$ cat src/rtl/dmem_arbiter.sv
// dmem_arbiter
// Two-port arbiter and sequencer for a single-port 32-bit data memory.
// Port 0 is the CPU load/store unit, port 1 a secondary requester (DMA/debug).
// One request is granted per cycle and registered into a command stage that
// drives the memory; the command result is registered again into a per-port
// response stage, giving a fixed two-cycle accept-to-response latency.
// Build option: define DMEM_ARB_FIXED_PRIO_EN to give port 0 absolute priority
// on conflicts; without it conflicts are resolved round-robin.
module dmem_arbiter #(
  parameter int MEM_WORDS = 1024,
  parameter int CNT_W     = 16
) (
  input  logic             clk,
  input  logic             rst_n,
  // port 0 (CPU load/store unit)
  input  logic             p0_req_valid,
  output logic             p0_req_ready,
  input  logic             p0_req_write,
  input  logic [31:0]      p0_req_addr,
  input  logic [31:0]      p0_req_wdata,
  output logic             p0_rsp_valid,
  output logic [31:0]      p0_rsp_rdata,
  output logic             p0_rsp_err,
  // port 1 (secondary requester)
  input  logic             p1_req_valid,
  output logic             p1_req_ready,
  input  logic             p1_req_write,
  input  logic [31:0]      p1_req_addr,
  input  logic [31:0]      p1_req_wdata,
  output logic             p1_rsp_valid,
  output logic [31:0]      p1_rsp_rdata,
  output logic             p1_rsp_err,
  // memory side
  output logic [31:0]      mem_address,
  output logic [31:0]      mem_write_data,
  output logic             mem_read,
  output logic             mem_write,
  input  logic [31:0]      mem_read_data,
  // statistics
  output logic [CNT_W-1:0] conflict_count
);

  // One past the last valid byte address; 33 bits so the bound never wraps.
  localparam logic [32:0] LP_MEM_BYTES = 33'(MEM_WORDS) * 33'd4;

  // grant / request selection
  logic             w_both;
  logic             w_gnt0;
  logic             w_gnt1;
  logic             w_acc;
  logic             w_port;
  logic             w_req_write;
  logic [31:0]      w_req_addr;
  logic [31:0]      w_req_wdata;
  logic             w_req_err;

  // command stage
  logic             r_cmd_vld_p1;
  logic             r_cmd_port_p1;
  logic             r_cmd_write_p1;
  logic [31:0]      r_cmd_addr_p1;
  logic [31:0]      r_cmd_wdata_p1;
  logic             r_cmd_err_p1;
  logic             w_mem_rd;
  logic             w_mem_wr;

  // response stage
  logic             r_rsp_vld0_p2;
  logic             r_rsp_vld1_p2;
  logic             r_rsp_err0_p2;
  logic             r_rsp_err1_p2;
  logic [31:0]      r_rsp_rdata0_p2;
  logic [31:0]      r_rsp_rdata1_p2;

  logic [CNT_W-1:0] r_conflict_cnt;

  assign w_both = p0_req_valid & p1_req_valid;

`ifdef DMEM_ARB_FIXED_PRIO_EN
  // Grant selection: port 0 always wins a conflict
  always_comb begin
    w_gnt0 = p0_req_valid;
    w_gnt1 = p1_req_valid & ~p0_req_valid;
  end
`else
  // 1 = port 1 was granted most recently, so port 0 wins the next conflict.
  logic r_last_grant;

  // Grant selection: a lone requester wins; a conflict goes to the port not granted last
  always_comb begin
    w_gnt0 = 1'b0;
    w_gnt1 = 1'b0;
    if (w_both) begin
      w_gnt0 = r_last_grant;
      w_gnt1 = ~r_last_grant;
    end else begin
      w_gnt0 = p0_req_valid;
      w_gnt1 = p1_req_valid;
    end
  end

  // Round-robin history, updated on every accepted request
  always_ff @(posedge clk or negedge rst_n) begin
    if (!rst_n) begin
      r_last_grant <= 1'b1;
    end else if (w_acc) begin
      r_last_grant <= w_port;
    end
  end
`endif

  assign p0_req_ready = w_gnt0;
  assign p1_req_ready = w_gnt1;
  assign w_acc        = w_gnt0 | w_gnt1;
  assign w_port       = w_gnt1;

  // Request mux: forward the granted port's command and classify it
  always_comb begin
    w_req_write = p0_req_write;
    w_req_addr  = p0_req_addr;
    w_req_wdata = p0_req_wdata;
    if (w_port) begin
      w_req_write = p1_req_write;
      w_req_addr  = p1_req_addr;
      w_req_wdata = p1_req_wdata;
    end
    w_req_err = (w_req_addr[1:0] != 2'b00) || ({1'b0, w_req_addr} >= LP_MEM_BYTES);
  end

  // ---- stage p0 -> p1: command register ----
  // Command stage: capture the accepted request; address/data hold while idle
  always_ff @(posedge clk or negedge rst_n) begin
    if (!rst_n) begin
      r_cmd_vld_p1   <= 1'b0;
      r_cmd_port_p1  <= 1'b0;
      r_cmd_write_p1 <= 1'b0;
      r_cmd_addr_p1  <= '0;
      r_cmd_wdata_p1 <= '0;
      r_cmd_err_p1   <= 1'b0;
    end else begin
      r_cmd_vld_p1 <= w_acc;
      if (w_acc) begin
        r_cmd_port_p1  <= w_port;
        r_cmd_write_p1 <= w_req_write;
        r_cmd_addr_p1  <= w_req_addr;
        r_cmd_wdata_p1 <= w_req_wdata;
        r_cmd_err_p1   <= w_req_err;
      end
    end
  end

  // Blocked accesses never reach the memory; they still travel to the response.
  assign w_mem_rd       = r_cmd_vld_p1 & ~r_cmd_write_p1 & ~r_cmd_err_p1;
  assign w_mem_wr       = r_cmd_vld_p1 &  r_cmd_write_p1 & ~r_cmd_err_p1;
  assign mem_read       = w_mem_rd;
  assign mem_write      = w_mem_wr;
  assign mem_address    = r_cmd_addr_p1;
  assign mem_write_data = r_cmd_wdata_p1;

  // ---- stage p1 -> p2: response register ----
  // Response stage: route the command result to its port, capturing load data
  always_ff @(posedge clk or negedge rst_n) begin
    if (!rst_n) begin
      r_rsp_vld0_p2   <= 1'b0;
      r_rsp_vld1_p2   <= 1'b0;
      r_rsp_err0_p2   <= 1'b0;
      r_rsp_err1_p2   <= 1'b0;
      r_rsp_rdata0_p2 <= '0;
      r_rsp_rdata1_p2 <= '0;
    end else begin
      r_rsp_vld0_p2   <= r_cmd_vld_p1 & ~r_cmd_port_p1;
      r_rsp_vld1_p2   <= r_cmd_vld_p1 &  r_cmd_port_p1;
      r_rsp_err0_p2   <= r_cmd_vld_p1 & ~r_cmd_port_p1 & r_cmd_err_p1;
      r_rsp_err1_p2   <= r_cmd_vld_p1 &  r_cmd_port_p1 & r_cmd_err_p1;
      r_rsp_rdata0_p2 <= (w_mem_rd && !r_cmd_port_p1) ? mem_read_data : '0;
      r_rsp_rdata1_p2 <= (w_mem_rd &&  r_cmd_port_p1) ? mem_read_data : '0;
    end
  end

  assign p0_rsp_valid = r_rsp_vld0_p2;
  assign p1_rsp_valid = r_rsp_vld1_p2;
  assign p0_rsp_err   = r_rsp_err0_p2;
  assign p1_rsp_err   = r_rsp_err1_p2;
  assign p0_rsp_rdata = r_rsp_rdata0_p2;
  assign p1_rsp_rdata = r_rsp_rdata1_p2;

  // Conflict counter: count cycles with both ports requesting, saturating at all-ones
  always_ff @(posedge clk or negedge rst_n) begin
    if (!rst_n) begin
      r_conflict_cnt <= '0;
    end else if (w_both && (r_conflict_cnt != {CNT_W{1'b1}})) begin
      r_conflict_cnt <= r_conflict_cnt + CNT_W'(1);
    end
  end

  assign conflict_count = r_conflict_cnt;

endmodule

$ cat config.mk
export PLATFORM = asap7
export DESIGN_NAME = dmem_arbiter
export DESIGN_NICKNAME = d
export VERILOG_FILES = /design/src/rtl/dmem_arbiter.sv
export SDC_FILE = /design/constraint.sdc
export NUM_CORES = 1
export LEC_CHECK = 0
export ABC_CLOCK_PERIOD_IN_PS = 252
export BUFFER_PORTS_ARGS = -buffer_cell BUFx2_ASAP7_75t_R
export CORE_MARGIN = 1
export CORE_UTILIZATION = 40
export CORNER = BC
export CTS_BUF_LIST = BUFx16f_ASAP7_75t_R
export DETAILED_ROUTE_END_ITERATION = 6
export MAX_ROUTING_LAYER = M5
export PLACE_DENSITY_LB_ADDON = 0.12
export SYNTH_ARGS = -nofsm -noshare
export SYNTH_HDL_FRONTEND = slang
export SYNTH_SLANG_ARGS = --single-unit
$ cat constraint.sdc
# times in ps, capacitances in fF
create_clock -name clk -period 252 [get_ports clk]
set_clock_uncertainty 5 [all_clocks]
set_input_delay 50.4 -clock clk [delete_from_list [all_inputs] [get_ports clk]]
set_output_delay 50.4 -clock clk [all_outputs]
set_load 3 [all_outputs]
## Word level (Yosys, flattened, before mapping)

Cells that the tools add are included.

- Register bits after elaboration: 153
- Input port bits: 166
- Output and inout port bits: 152
- Logic and storage cells: 44

- Add/sub/neg operators: 1
- Magnitude comparators: 1
- Equal/unequal tests: 1
- Muxes and demuxes: 7
- Bitwise operators: 14
- Reductions and logical operators: 6

Operator list:

| operator | count |
|---|---|
| $mux 32 | 4 |
| $ge 32x13->1 const B | 1 |
| $add 16x1->16 const B | 1 |
| $ne 16x16->1 const B | 1 |
| $and 1x1->1 | 9 |
| $not 1->1 | 4 |
| $logic_and 1x1->1 | 3 |
| $mux 1 | 3 |
| $reduce_bool 2->1 | 1 |
| $logic_not 1->1 | 1 |
| $logic_or 1x1->1 | 1 |
| $or 1x1->1 | 1 |

## Longest topological paths before layout

Gate-level depths: netlist of the first run.

- Word-level depth: 5
- Mapped depth: 8
- Gate-level depth less buffers: 6

## Least setup slack after synthesis of the first run

No wires, ideal clock.

- Path kind: register to register
- Start: reg r_conflict_cnt[1], in the netlist conflict_count[1]
- End: reg r_conflict_cnt[14], in the netlist conflict_count[14]
- Setup time: 4.8 ps
- Arrival: 194.7 ps
- Data required time: 242.2 ps
- Slack: 47.5 ps
- Stages on the path, launching flop included: 6
- Buffers on the path: 0
- Period minus slack after synthesis: 204.5 ps
- Path through: DFFASRHQNx1 > OR4x2 > OR4x2 > OR3x1 > OR3x1 > AND2x4

- Longest elaborated chain between the ends: 2
- Elaborated cells on any way between the ends: 3
- Classes of those cells: 1 x add/sub; 1 x eq/ne; 1 x reduce/logical

Ends and longest elaborated chain:

| element | RTL line | RTL |
|---|---|---|
| from (decl) | 75 | `logic [CNT_W-1:0] r_conflict_cnt;` |
| from (signal assigned) | 192 | `r_conflict_cnt <= r_conflict_cnt + CNT_W'(1);` |
| branches (longest 2 deep; another with $add 16x1->16) | n/a |  |

Parallel ways; which one is timed is not known.
A chain may end at the register's enable or synchronous reset.

## Worst setup path after layout of the first run

- Start: reg r_last_grant
- End: out p1_req_ready

- Longest elaborated chain between the ends: 2

Ends and longest elaborated chain:

| element | RTL line | RTL |
|---|---|---|
| from (decl) | 87 | `logic r_last_grant;` |
| from (signal assigned) | 107 | `r_last_grant <= w_port;` |
| $not 1->1 | 95 | `w_gnt1 = ~r_last_grant;` |
| $mux 1 | 93 | `if (w_both) begin` |
| to (decl) | 26 | `output logic p1_req_ready,` |

No other way between the ends.

==> results of run 1 <==
[cell usage after synthesis (5+ instances only)]
cell	number	area [µm²]
AO32x1_ASAP7_75t_R	43	5.02
BUFx2_ASAP7_75t_R	48	3.50
BUFx3_ASAP7_75t_R	5	0.437
AO21x1_ASAP7_75t_R	120	10.5
XNOR2x2_ASAP7_75t_R	9	1.44
INVx1_ASAP7_75t_R	159	6.95
NOR2x1_ASAP7_75t_R	8	0.700
AND2x2_ASAP7_75t_R	72	6.30
OR4x1_ASAP7_75t_R	6	0.612
OR3x1_ASAP7_75t_R	12	1.05
NAND2x1_ASAP7_75t_R	13	1.14
OA21x2_ASAP7_75t_R	14	1.43
OA211x2_ASAP7_75t_R	8	0.933
DFFASRHQNx1_ASAP7_75t_R	153	58.0
AND3x1_ASAP7_75t_R	68	5.95
[worst max path at each step]
| stage | from | end | slack, ps | depth (start not counted) |
|---|---|---|---|---|
| after floorplan | conflict_count[1] | conflict_count[14] | 48 | 5 |
| after detailed placement | p1_req_valid | r_cmd_err_p1 | 33 | 7 |
| after global placement | p1_req_valid | r_cmd_err_p1 | 34 | 7 |
| after CTS | r_last_grant | p1_req_ready | 10 | 4 |
| after global routing | r_last_grant | p1_req_ready | 7 | 4 |
| final | r_last_grant | p1_req_ready | 12 | 4 |
[metal layers]
| metal | part of all wire | wire length [µm] | track usage |
|---|---|---|---|
| M7 | 0 | 0 | - |
| M2 | 0.37 | 1020 | 0.217 |
| M6 | 0 | 0 | - |
| M3 | 0.44 | 1230 | 0.175 |
| M4 | 0.11 | 313 | 0.0410 |
| M5 | 0.078 | 218 | 0.0505 |
[critical path, delay by kind of cell (launching register included)]
family / cells / cell delay [ps]
DFF: 1 / 49
AOI/OAI and AO/OA: 1 / 25
buffers and inverters: 3 / 60
[final cells by class]
type                            count  area [µm²]
Fill cell                        1467         116
Multi-Input combinational cell    396        38.3
Inverter                          161        7.07
Timing Repair Buffer              342        25.7
Sequential cell                   153        58.0
Tie cell                          153        6.69
Tap cell                          120        3.50
Clock buffer                       17        5.45
Clock inverter                     15        3.59
[cells in the final DEF, fill, tap and decap left out, types with 9 or more instances in the layout]
cell type,count
AND2x2_ASAP7_75t_R,72
AND3x1_ASAP7_75t_R,68
AO21x1_ASAP7_75t_R,120
AO32x1_ASAP7_75t_R,43
BUFx16f_ASAP7_75t_R,17
BUFx2_ASAP7_75t_R,316
BUFx3_ASAP7_75t_R,19
DFFASRHQNx1_ASAP7_75t_R,153
INVx1_ASAP7_75t_R,159
NAND2x1_ASAP7_75t_R,13
OA21x2_ASAP7_75t_R,14
OR3x1_ASAP7_75t_R,12
TIEHIx1_ASAP7_75t_R,153
XNOR2x2_ASAP7_75t_R,9
[power breakdown]
group	internal [W]	total (W)	switching [W]
combinational	0.000301	0.000644	0.000343
clock	0.000671	0.00117	0.000500
sequential	0.000758	0.000810	0.0000516
[logic make-up (layout without fill, tap and decap cells)]
logic type             count (synthesis)  in the layout
AND/OR/NAND/NOR                      191            191
XOR/XNOR                               9              9
AO/OA/AOI/OAI                        196            196
buffers and inverters                214            535
flip-flops                           153            153
other                                  1            153
[through the flow]
stage               total power (W)  std cells  hold WS, ps  worst slack, ps
finish                      0.00263       1357         6.52             11.9
global route                0.00270       1357         5.87             7.14
global placement            0.00147       1325         36.5             34.5
floorplan                   0.00125        916         19.6             47.5
detailed placement          0.00147       1325         36.0             33.1
CTS                         0.00264       1357         5.33             10.4
[registers in the layout, summed over array words and instances (netlist names)]
name	flops
conflict_count	16
mem_address	32
mem_write_data	32
p0_rsp_err	1
p0_rsp_rdata	32
p0_rsp_valid	1
p1_rsp_err	1
p1_rsp_rdata	32
p1_rsp_valid	1
r_cmd_err_p1	1
r_cmd_port_p1	1
r_cmd_vld_p1	1
r_cmd_write_p1	1
r_last_grant	1
==> summary by stage, run 1 <==
Drt
The final route contains 8,628 vias. The first detailed-routing pass ran for 3 iterations. The routed length per placed instance is just over 2 µm. The first routing iteration left roughly 230 violations. The total wire length after detailed routing is 2.78 mm.

The vias per cell is ~6.4. In the routed design, unresolved DRC markers number 0. In this run the remaining antenna-violating nets after routing total 0.

Global route
The maximum number of pins on one net before global-route repair is 46. The number of global-route vias before repair is around 8,000. The wire length of the first global-routing pass is 4.21 mm. The total congestion overflow is 0. The overall track demand over capacity in global routing is 0.127.

Worst setup path
The setup slack on the worst flop-to-flop path is 34 ps. The largest fanout on the critical path is 17. Walking the worst path, the cells encountered are INVx1 -> AO21x2 -> INVx2 -> BUFx2. STA puts the critical path data required time at approximately 200 ps. The peak per-stage delay on the critical path is approximately 49 ps. The worst setup path is captured at an output pin. The number of cells on the worst reg-to-reg path is 5. The type of element launching the critical path is a flip-flop. The destination of the worst register-to-register timing path is conflict_count[14].

For this design, the slowest cell found on the critical path is DFFASRHQNx1_ASAP7_75t_R. The worst register-to-register path begins at conflict_count[1]. The critical path class is reg2out. The critical path arrival is 185 ps.

Pwr
The worst IR drop on VDD is between 8000 and 9000 µV. For this design the static power due to leakage is 70.7 nW. Power spread over the standard cell area amounts to approximately 18,000 nW/µm².

Clocking
The clock tree from TritonCTS is built. The clock reaches the later pin of the worst-skew pair after between 40 and 50 ps. The buffer type at the clock tree root is BUFx16f_ASAP7_75t_R. After clock tree synthesis, the clock-pin slew on the worst setup and hold paths is 12 ps. Once the clock tree was built, the resizer swapped 0 gates to a different size.

In this run, post-CTS hold repair placed 0 buffers. In this run the post-CTS setup repair buffer count came out at 0. The clock sink count is about 150. The number of H-tree levels is 4. The buffer depth of the longest clock path is 2.

The CTS buffer count is 17.

Hold path
The path type of the worst min-delay path is in2reg. The worst hold path startpoint is mem_read_data[30]. The path with the worst hold slack has its endpoint at p0_rsp_rdata[30]. The hold path depth is 2.

STA
The setup violation total in the final timing report is 0. The max-slew headroom at the worst pin is 0.600. Setup repair after global routing left no endpoint under its margin. The number of failing hold endpoints at the final stage is 0.

The summed negative setup slack over all endpoints is 0 ps. The peak clock frequency supported by timing is ~4200 MHz. The final critical-path required period is 240 ps. The count of final max-slew check failures was 0. In the finished design, the share of the clock period the worst path needs comes to 0.953. At the pin with the least slew margin, the transition time is around 130 ps.

Floorplanning
The total area inside the core boundary comes to approximately 260 µm². The standard-cell row count is 60. The die covers approximately 340 µm². The height of the chip is approximately 18 µm. The die is ~18 µm wide. The effective utilization at floorplan is 0.406. During I/O placement, the number of pins put on the boundary was about 320.

Logic synthesis
The fraction of the mapped netlist area in compound gates is 0.183. The combined area of all synthesized cells is around 110 µm². The post-synthesis share of cell area spent on xor and xnor gates is 0.0134.

In the synthesized netlist the dominant register cell turns out to be DFFASRHQNx1_ASAP7_75t_R. The number of standard cells after synthesis is ~760. The combinational family with the most area after synthesis is compound AO/OA/AOI/OAI gates. The synthesized area divided by synthesized cell count is roughly 0.14 µm².

Of the total synthesized cell area, the portion taken by full adders, half adders and majority gates is 0. The share of the yosys chip area belonging to registers is 0.540. After synthesis the netlist holds a flip-flop and latch count of roughly 150. The synthesis warning total is 1. The number of distinct library cells after synthesis is 28. After synthesis, the share of flip-flops with an asynchronous set or reset is 1.00.

The simple-gate area share of the yosys netlist is 0.161.

Cells and area
At the end of the flow the core is filled with cells to 0.561. The fraction of final layout cells sized beyond drive strength 1 is 0.399. Relative to the synthesized area, the layout overhead comes to 38.2%. The antenna diode count is 0. The number of nets in the layout is about 1,400.

After routing the design area is about 150 µm².

Job
The reported max-cap violation count is 0.

Place
The half-perimeter wire length after detailed placement is between 2 and 2.5 mm. The count of port buffers added during placement is 317. Summing all placed instances gives a cell area of approximately 140 µm². The global placement routability congestion is roughly 0.64.

Status
The flow ran to the end, and the final reports show no timing, DRC or antenna violations.
(Power assumes the default switching activity.)
==> run 2: changes to the inputs <==
Settings changed: ABC_CLOCK_PERIOD_IN_PS 252 to 280.
Clock period 252 ps to 280 ps, I/O delays scaled along.
==> run 2 against run 1 <==
  * Power decreased by 11%
  * Wire length decreased by 1.0%
  * Register-to-register slack improved by 24 ps
  * Global-route usage increased by 0.064 points
  * Combinational power decreased by 11%
  * Cell count decreased by 0.44%
  * Largest cell class unchanged
==> summary by stage, run 2 (synthesis gave the netlist of run 1 again) <==
Drt
The post-route M2 wirelength was 1.00 mm (was 1.02 mm). The count of vias placed by the detailed router was 8,675 (was 8,628). The vias per cell is 6.42 (was 6.36). The first-pass iteration count of the detailed router is 4 (was 3). The routed length per placed instance is 2.04 µm (was 2.05 µm). The residual antenna-violating net count after detailed routing was 0 (unchanged). The detailed-route DRC error count is 0 (unchanged). The M3 routed wirelength is 1.23 mm (about the same). The amount of wire on M4 after detailed routing is 293 µm (was 313 µm). The highest routing layer actually used is M5 (unchanged). The violation count after the first detailed-routing iteration is 245 (was 229). The total wire length after detailed routing came to 2.75 mm (was 2.78 mm).

Hold path
The path type of the worst min-delay path is in2async (was in2reg).

Place
The number of instances in the placed design is 1,319 (was 1,325). The count of port buffers added during placement is 317 (unchanged). The global placement routability congestion is 0.648 (was 0.636). The half-perimeter wire length after detailed placement was 2.08 mm (was 2.10 mm).

Cells and area
The number of nets in the layout is 1,384 (was 1,390). The count of filler cells inserted in the layout came to 1,490 (was 1,467). The non-filler instance count after layout was 1,351 (was 1,357). The fraction of final layout cells sized beyond drive strength 1 is 0.396 (was 0.399). Top library cells by usage in the layout, fill and taps aside: BUFx2_ASAP7_75t_R, INVx1_ASAP7_75t_R, DFFASRHQNx1_ASAP7_75t_R, TIEHIx1_ASAP7_75t_R, AO21x1_ASAP7_75t_R (unchanged). The layout overhead on the synthesized area is 37.2% (was 38.2%).

The antenna diode count is 0 (unchanged). The most frequent standard cell in the layout excluding fill and tap cells is BUFx2_ASAP7_75t_R (unchanged).

STA
The actual slew at the worst max-slew pin is 133 ps (was 128 ps). The count of final max-slew check failures came to 0 (unchanged). The setup violation total in the final timing report came to 0 (unchanged). The peak clock frequency supported by timing is approximately 3800 MHz.

The share of the cycle needed by the critical path after routing is 0.931. The number of failing hold endpoints at the final stage is 0 (unchanged). The max-slew headroom at the worst pin is 0.585 (was 0.600). Unrepaired setup endpoints after global routing: false (unchanged).

The summed negative setup slack over all endpoints is 0 ps (unchanged). The final critical-path required period is ~260 ps.

Worst setup path
The critical path class is reg2out (unchanged). The worst endpoint required time came to 219 ps (was 197 ps). The type of element launching the critical path is a flip-flop (unchanged). The critical path arrival is 200 ps (was 185 ps). The endpoint type of the worst setup path is an output pin (unchanged). The largest fanout on the critical path is 53 (was 17).

Clocking
The buffer depth of the longest clock path is 2 (unchanged). The number of buffers inserted to repair setup after CTS is 0 (unchanged). The number of hold-repair buffers added at the cts stage was 0 (unchanged).

The clock-pin slew of the registers on the worst-case setup and hold paths is 12 ps (about the same). The clock sink count is 153 (unchanged). The later-pin clock latency in the skew report came to 55 ps (was 48 ps).

The buffer type at the clock tree root is BUFx16f_ASAP7_75t_R (unchanged). The CTS buffer count is 17 (unchanged). The number of H-tree levels came to 4 (unchanged). The number of resized instances in the post-cts repair step is 0 (unchanged). The clock tree from TritonCTS is built (unchanged).

Global route
The total congestion overflow came to 0 (unchanged). The wire length of the first global-routing pass is 4.24 mm (was 4.21 mm). The number of global-route vias before repair is 8,039 (was 8,025). The maximum number of pins on one net before global-route repair is 65 (was 46). The overall track demand over capacity in global routing is 0.127 (about the same).

Status
Result of the run: completed (unchanged).

Floorplanning
The standard-cell row count came to 60 (unchanged). The core outline area is 264 µm² (unchanged). The die outline area was 338 µm² (unchanged). The width of the chip is 18.4 µm (unchanged).

The effective utilization at floorplan is 0.406 (unchanged). The height of the chip came to 18.4 µm (unchanged). The number of ports placed on the die boundary was 318 (unchanged).

Pwr
The worst IR drop on VDD is 7770 µV (was 8790 µV). The leakage dissipation came to 69.9 nW (was 70.7 nW). The power density over cell area is 15,900 nW/µm² (was 17,700 nW/µm²).

Job
The reported max-cap violation count is 0 (unchanged).
run 2: cell type report:
| class | count | area, µm² | share of cell area |
|---|---|---|---|
| inverters | 161 | 7.07 | 0.0480 |
| flip-flops and latches | 153 | 58.0 | 0.394 |
| clock buffers | 17 | 5.45 | 0.0370 |
| repair buffers | 336 | 25.0 | 0.170 |
| well taps | 120 | 3.50 | 0.0238 |
| clock inverters | 15 | 3.27 | 0.0222 |
| multi-input cells | 396 | 38.3 | 0.260 |
| tie cells | 153 | 6.69 | 0.0454 |
run 2: path summary, 6_finish.rpt:
check	startpoint	endpoint	slack, ps	depth (start not counted)
min in group clk	p0_req_wdata[20]	mem_write_data[20]	7	2
max in group asynchronous	rst_n	mem_address[22]	188	2
min reg2reg	r_cmd_vld_p1	p1_rsp_valid	36	1
min	rst_n	conflict_count[11]	4	1
max reg2reg	r_last_grant	mem_write_data[21]	57	6
max	r_last_grant	p0_req_ready	19	5
run 2: worst max-delay path, stage by stage (launching register included):
cell,delay [ps]
DFFASRHQNx1_ASAP7_75t_R,45
BUFx6f_ASAP7_75t_R,24
NAND2x1_ASAP7_75t_R,25
NAND2x1_ASAP7_75t_R,15
INVx1_ASAP7_75t_R,12
BUFx2_ASAP7_75t_R,19
run 2: routing by layer:
| metal | GRT usage | vias to the layer above |
|---|---|---|
| M7 | - | - |
| M2 | 0.219 | 4572 |
| M6 | - | 0 |
| M5 | 0.0512 | 0 |
| M4 | 0.0385 | 192 |
| M1 | - | 3252 |
| M3 | 0.177 | 659 |
run 2: per-stage QoR:
stage                     hold WS (ps)  setup slack [ps]  total power, W  instance area, µm²   util
after global routing              2.50              10.0         0.00240                 147  0.558
after floorplan                   25.2              71.8         0.00113                 114      -
after CTS                         7.90              19.2         0.00234                 147  0.558
after global placement            35.2              45.8         0.00132                 139  0.525
after detailed placement          35.3              42.6         0.00132                 139  0.525
final                             3.88              19.2         0.00234                 147  0.558
run 2: power breakdown:
part / total [W] / leakage, nW / switching, W / internal, W
Sequential: 0.000731 / 16.8 / 0.0000490 / 0.000682
Clock: 0.00103 / 6.80 / 0.000430 / 0.000602
Combinational: 0.000574 / 46.2 / 0.000306 / 0.000268
==> run 3: changes to the inputs <==
Settings changed: PLACE_DENSITY_LB_ADDON 0.12 to 0.15.
==> run 3 against run 2 <==
  * Combinational power about the same
  * First-iteration DRC count up 1.2%
  * Global-route usage fell by 0.15 points
  * Wire length down 0.80%
  * Sequential share of layout area fell by 0.28 points
  * Sequential power about the same
  * Non-clock buffer count rose by 1
  * Fmax is 1.6% lower
  * Via count down 1.5%
  * Critical endpoint is now p1_req_ready
==> summary by stage, run 3 (synthesis gave the netlist of run 1 again) <==
Cells and area
Top library cells by usage in the layout, fill and taps aside: BUFx2_ASAP7_75t_R, INVx1_ASAP7_75t_R, DFFASRHQNx1_ASAP7_75t_R, TIEHIx1_ASAP7_75t_R, AO21x1_ASAP7_75t_R (unchanged). The number of nets in the layout is 1,385 (was 1,384). The count of filler cells inserted in the layout is 1,505 (was 1,490). The multi-input logic area was 38.3 µm² (unchanged).

The fraction of final layout cells sized beyond drive strength 1 is 0.396 (about the same). The antenna diode count was 0 (unchanged). The most frequent standard cell in the layout excluding fill and tap cells is BUFx2_ASAP7_75t_R (unchanged). The register area is 58.0 µm² (unchanged). The layout overhead on the synthesized area is 38.2% (was 37.2%).

Worst setup path
The peak per-stage delay on the critical path was 64 ps (was 45 ps). The critical path arrival is 204 ps (was 200 ps). The worst endpoint required time was 219 ps (about the same). The critical path class was reg2out (unchanged).

The slowest cell on the critical path was DFFASRHQNx1_ASAP7_75t_R (unchanged). The family of cells with the greatest summed delay on the critical path was buffers and inverters (unchanged). The endpoint type of the worst setup path is an output pin (unchanged). The number of buffer and inverter stages on the critical path is 3 (unchanged). The largest fanout on the critical path is 17 (was 53).

The type of element launching the critical path is a flip-flop (unchanged). Cell Chain, Critical Path: INVx1 -> AO21x2 -> INVx2 -> BUFx2 (was BUFx6f -> NAND2x1 -> NAND2x1 -> INVx1 -> BUFx2).

STA
The actual slew at the worst max-slew pin is 140 ps (was 133 ps). The number of failing hold endpoints at the final stage came to 0 (unchanged). The setup violation total in the final timing report is 0 (unchanged).

Unrepaired setup endpoints after global routing: false (unchanged). The share of the cycle needed by the critical path after routing came to 0.947 (was 0.931). The tightest hold margin is 12.9 ps (was 3.88 ps). The peak clock frequency supported by timing is 3770 MHz (was 3830 MHz). The max-slew headroom at the worst pin came to 0.563 (was 0.585). The summed negative setup slack over all endpoints was 0 ps (unchanged).

The count of final max-slew check failures is 0 (unchanged). The final critical-path required period was 265 ps (was 261 ps).

Floorplanning
The height of the chip came to 18.4 µm (unchanged). The standard-cell row count is 60 (unchanged). The core outline area is 264 µm² (unchanged). The die outline area is 338 µm² (unchanged). The effective utilization at floorplan is 0.406 (unchanged). The number of ports placed on the die boundary is 318 (unchanged).

The width of the chip is 18.4 µm (unchanged).

Drt
The violation count after the first detailed-routing iteration is 248 (was 245). The total wire length after detailed routing is 2.73 mm (was 2.75 mm). The count of vias placed by the detailed router is 8,542 (was 8,675).

The detailed-route DRC error count is 0 (unchanged). The first-pass iteration count of the detailed router is 4 (unchanged). The residual antenna-violating net count after detailed routing is 0 (unchanged). The routed length per placed instance is 2.02 µm (was 2.04 µm). The vias per cell is 6.32 (was 6.42).

Pwr
The leakage dissipation is 70.4 nW (was 69.9 nW). The power density over cell area came to 16,100 nW/µm² (was 15,900 nW/µm²). The worst IR drop on VDD is 8430 µV (was 7770 µV).

Status
Result of the run: completed (unchanged).

Place
The half-perimeter wire length after detailed placement is 2.06 mm (was 2.08 mm). The count of port buffers added during placement is 317 (unchanged). The global placement routability congestion is 0.588 (was 0.648).

Hold path
The path type of the worst min-delay path is in2reg (was in2async).

Clocking
The number of resized instances in the post-cts repair step is 0 (unchanged). The number of hold-repair buffers added at the cts stage came to 0 (unchanged). The number of H-tree levels was 4 (unchanged). The number of buffers inserted to repair setup after CTS is 0 (unchanged). The clock sink count is 153 (unchanged).

The later-pin clock latency in the skew report is 48 ps (was 55 ps). The clock tree from TritonCTS is built (unchanged). The buffer depth of the longest clock path was 2 (unchanged). The CTS buffer count came to 17 (unchanged). The clock-pin slew of the registers on the worst-case setup and hold paths is 12 ps (about the same). The buffer type at the clock tree root was BUFx16f_ASAP7_75t_R (unchanged).

Global route
The number of global-route vias before repair is 8,012 (was 8,039). The maximum number of pins on one net before global-route repair is 51 (was 65). The wire length of the first global-routing pass is 4.18 mm (was 4.24 mm).

The total congestion overflow was 0 (unchanged). The overall track demand over capacity in global routing is 0.126 (was 0.127).

Job
The reported max-cap violation count was 0 (unchanged).
## run 3: final cells by class
class	instances	share of cell area
repair buffers	337	0.170
multi-input cells	396	0.258
tie cells	153	0.0451
flip-flops and latches	153	0.391
well taps	120	0.0236
clock inverters	15	0.0281
clock buffers	17	0.0368
inverters	161	0.0477
## run 3: layer usage
metal	vias up	wire length, µm	share of wire	track usage
M4	198	309	0.11	0.0432
M2	4468	973	0.36	0.212
M3	622	1250	0.46	0.179
M5	0	194	0.071	0.0452
M7	-	0	0	-
M6	0	0	0	-
M1	3254	-	-	-
## run 3: worst paths after layout
kind / end / startpoint / slack [ps] / cells past startpoint
worst min register to register: p1_rsp_valid / r_cmd_vld_p1 / 31 / 1
worst max register to register: r_cmd_err_p1 / r_last_grant / 55 / 6
min in group asynchronous: mem_address[18] / rst_n / 16 / 1
worst min-delay path: p1_rsp_rdata[3] / mem_read_data[3] / 13 / 2
max in group asynchronous: p1_rsp_rdata[20] / rst_n / 165 / 2
worst max-delay path: p1_req_ready / r_last_grant / 15 / 4
## run 3: power by group
part           total, W  switching (W)  internal (W)
registers      0.000731      0.0000487      0.000682
clock network   0.00108       0.000468      0.000610
logic          0.000572       0.000304      0.000268
## run 3: through the flow
stage          total power, W  cells  utilization  setup slack [ps]  cell area (µm²)
5_1_grt               0.00245   1352        0.562              7.64              148
3_3_place_gp          0.00132   1320        0.525              44.7              139
6_report              0.00238   1352        0.562              15.0              148
3_5_place_dp          0.00132   1320        0.525              43.7              139
2_1_floorplan         0.00113    916            -              71.8              114
4_1_cts               0.00239   1352        0.562              11.1              148
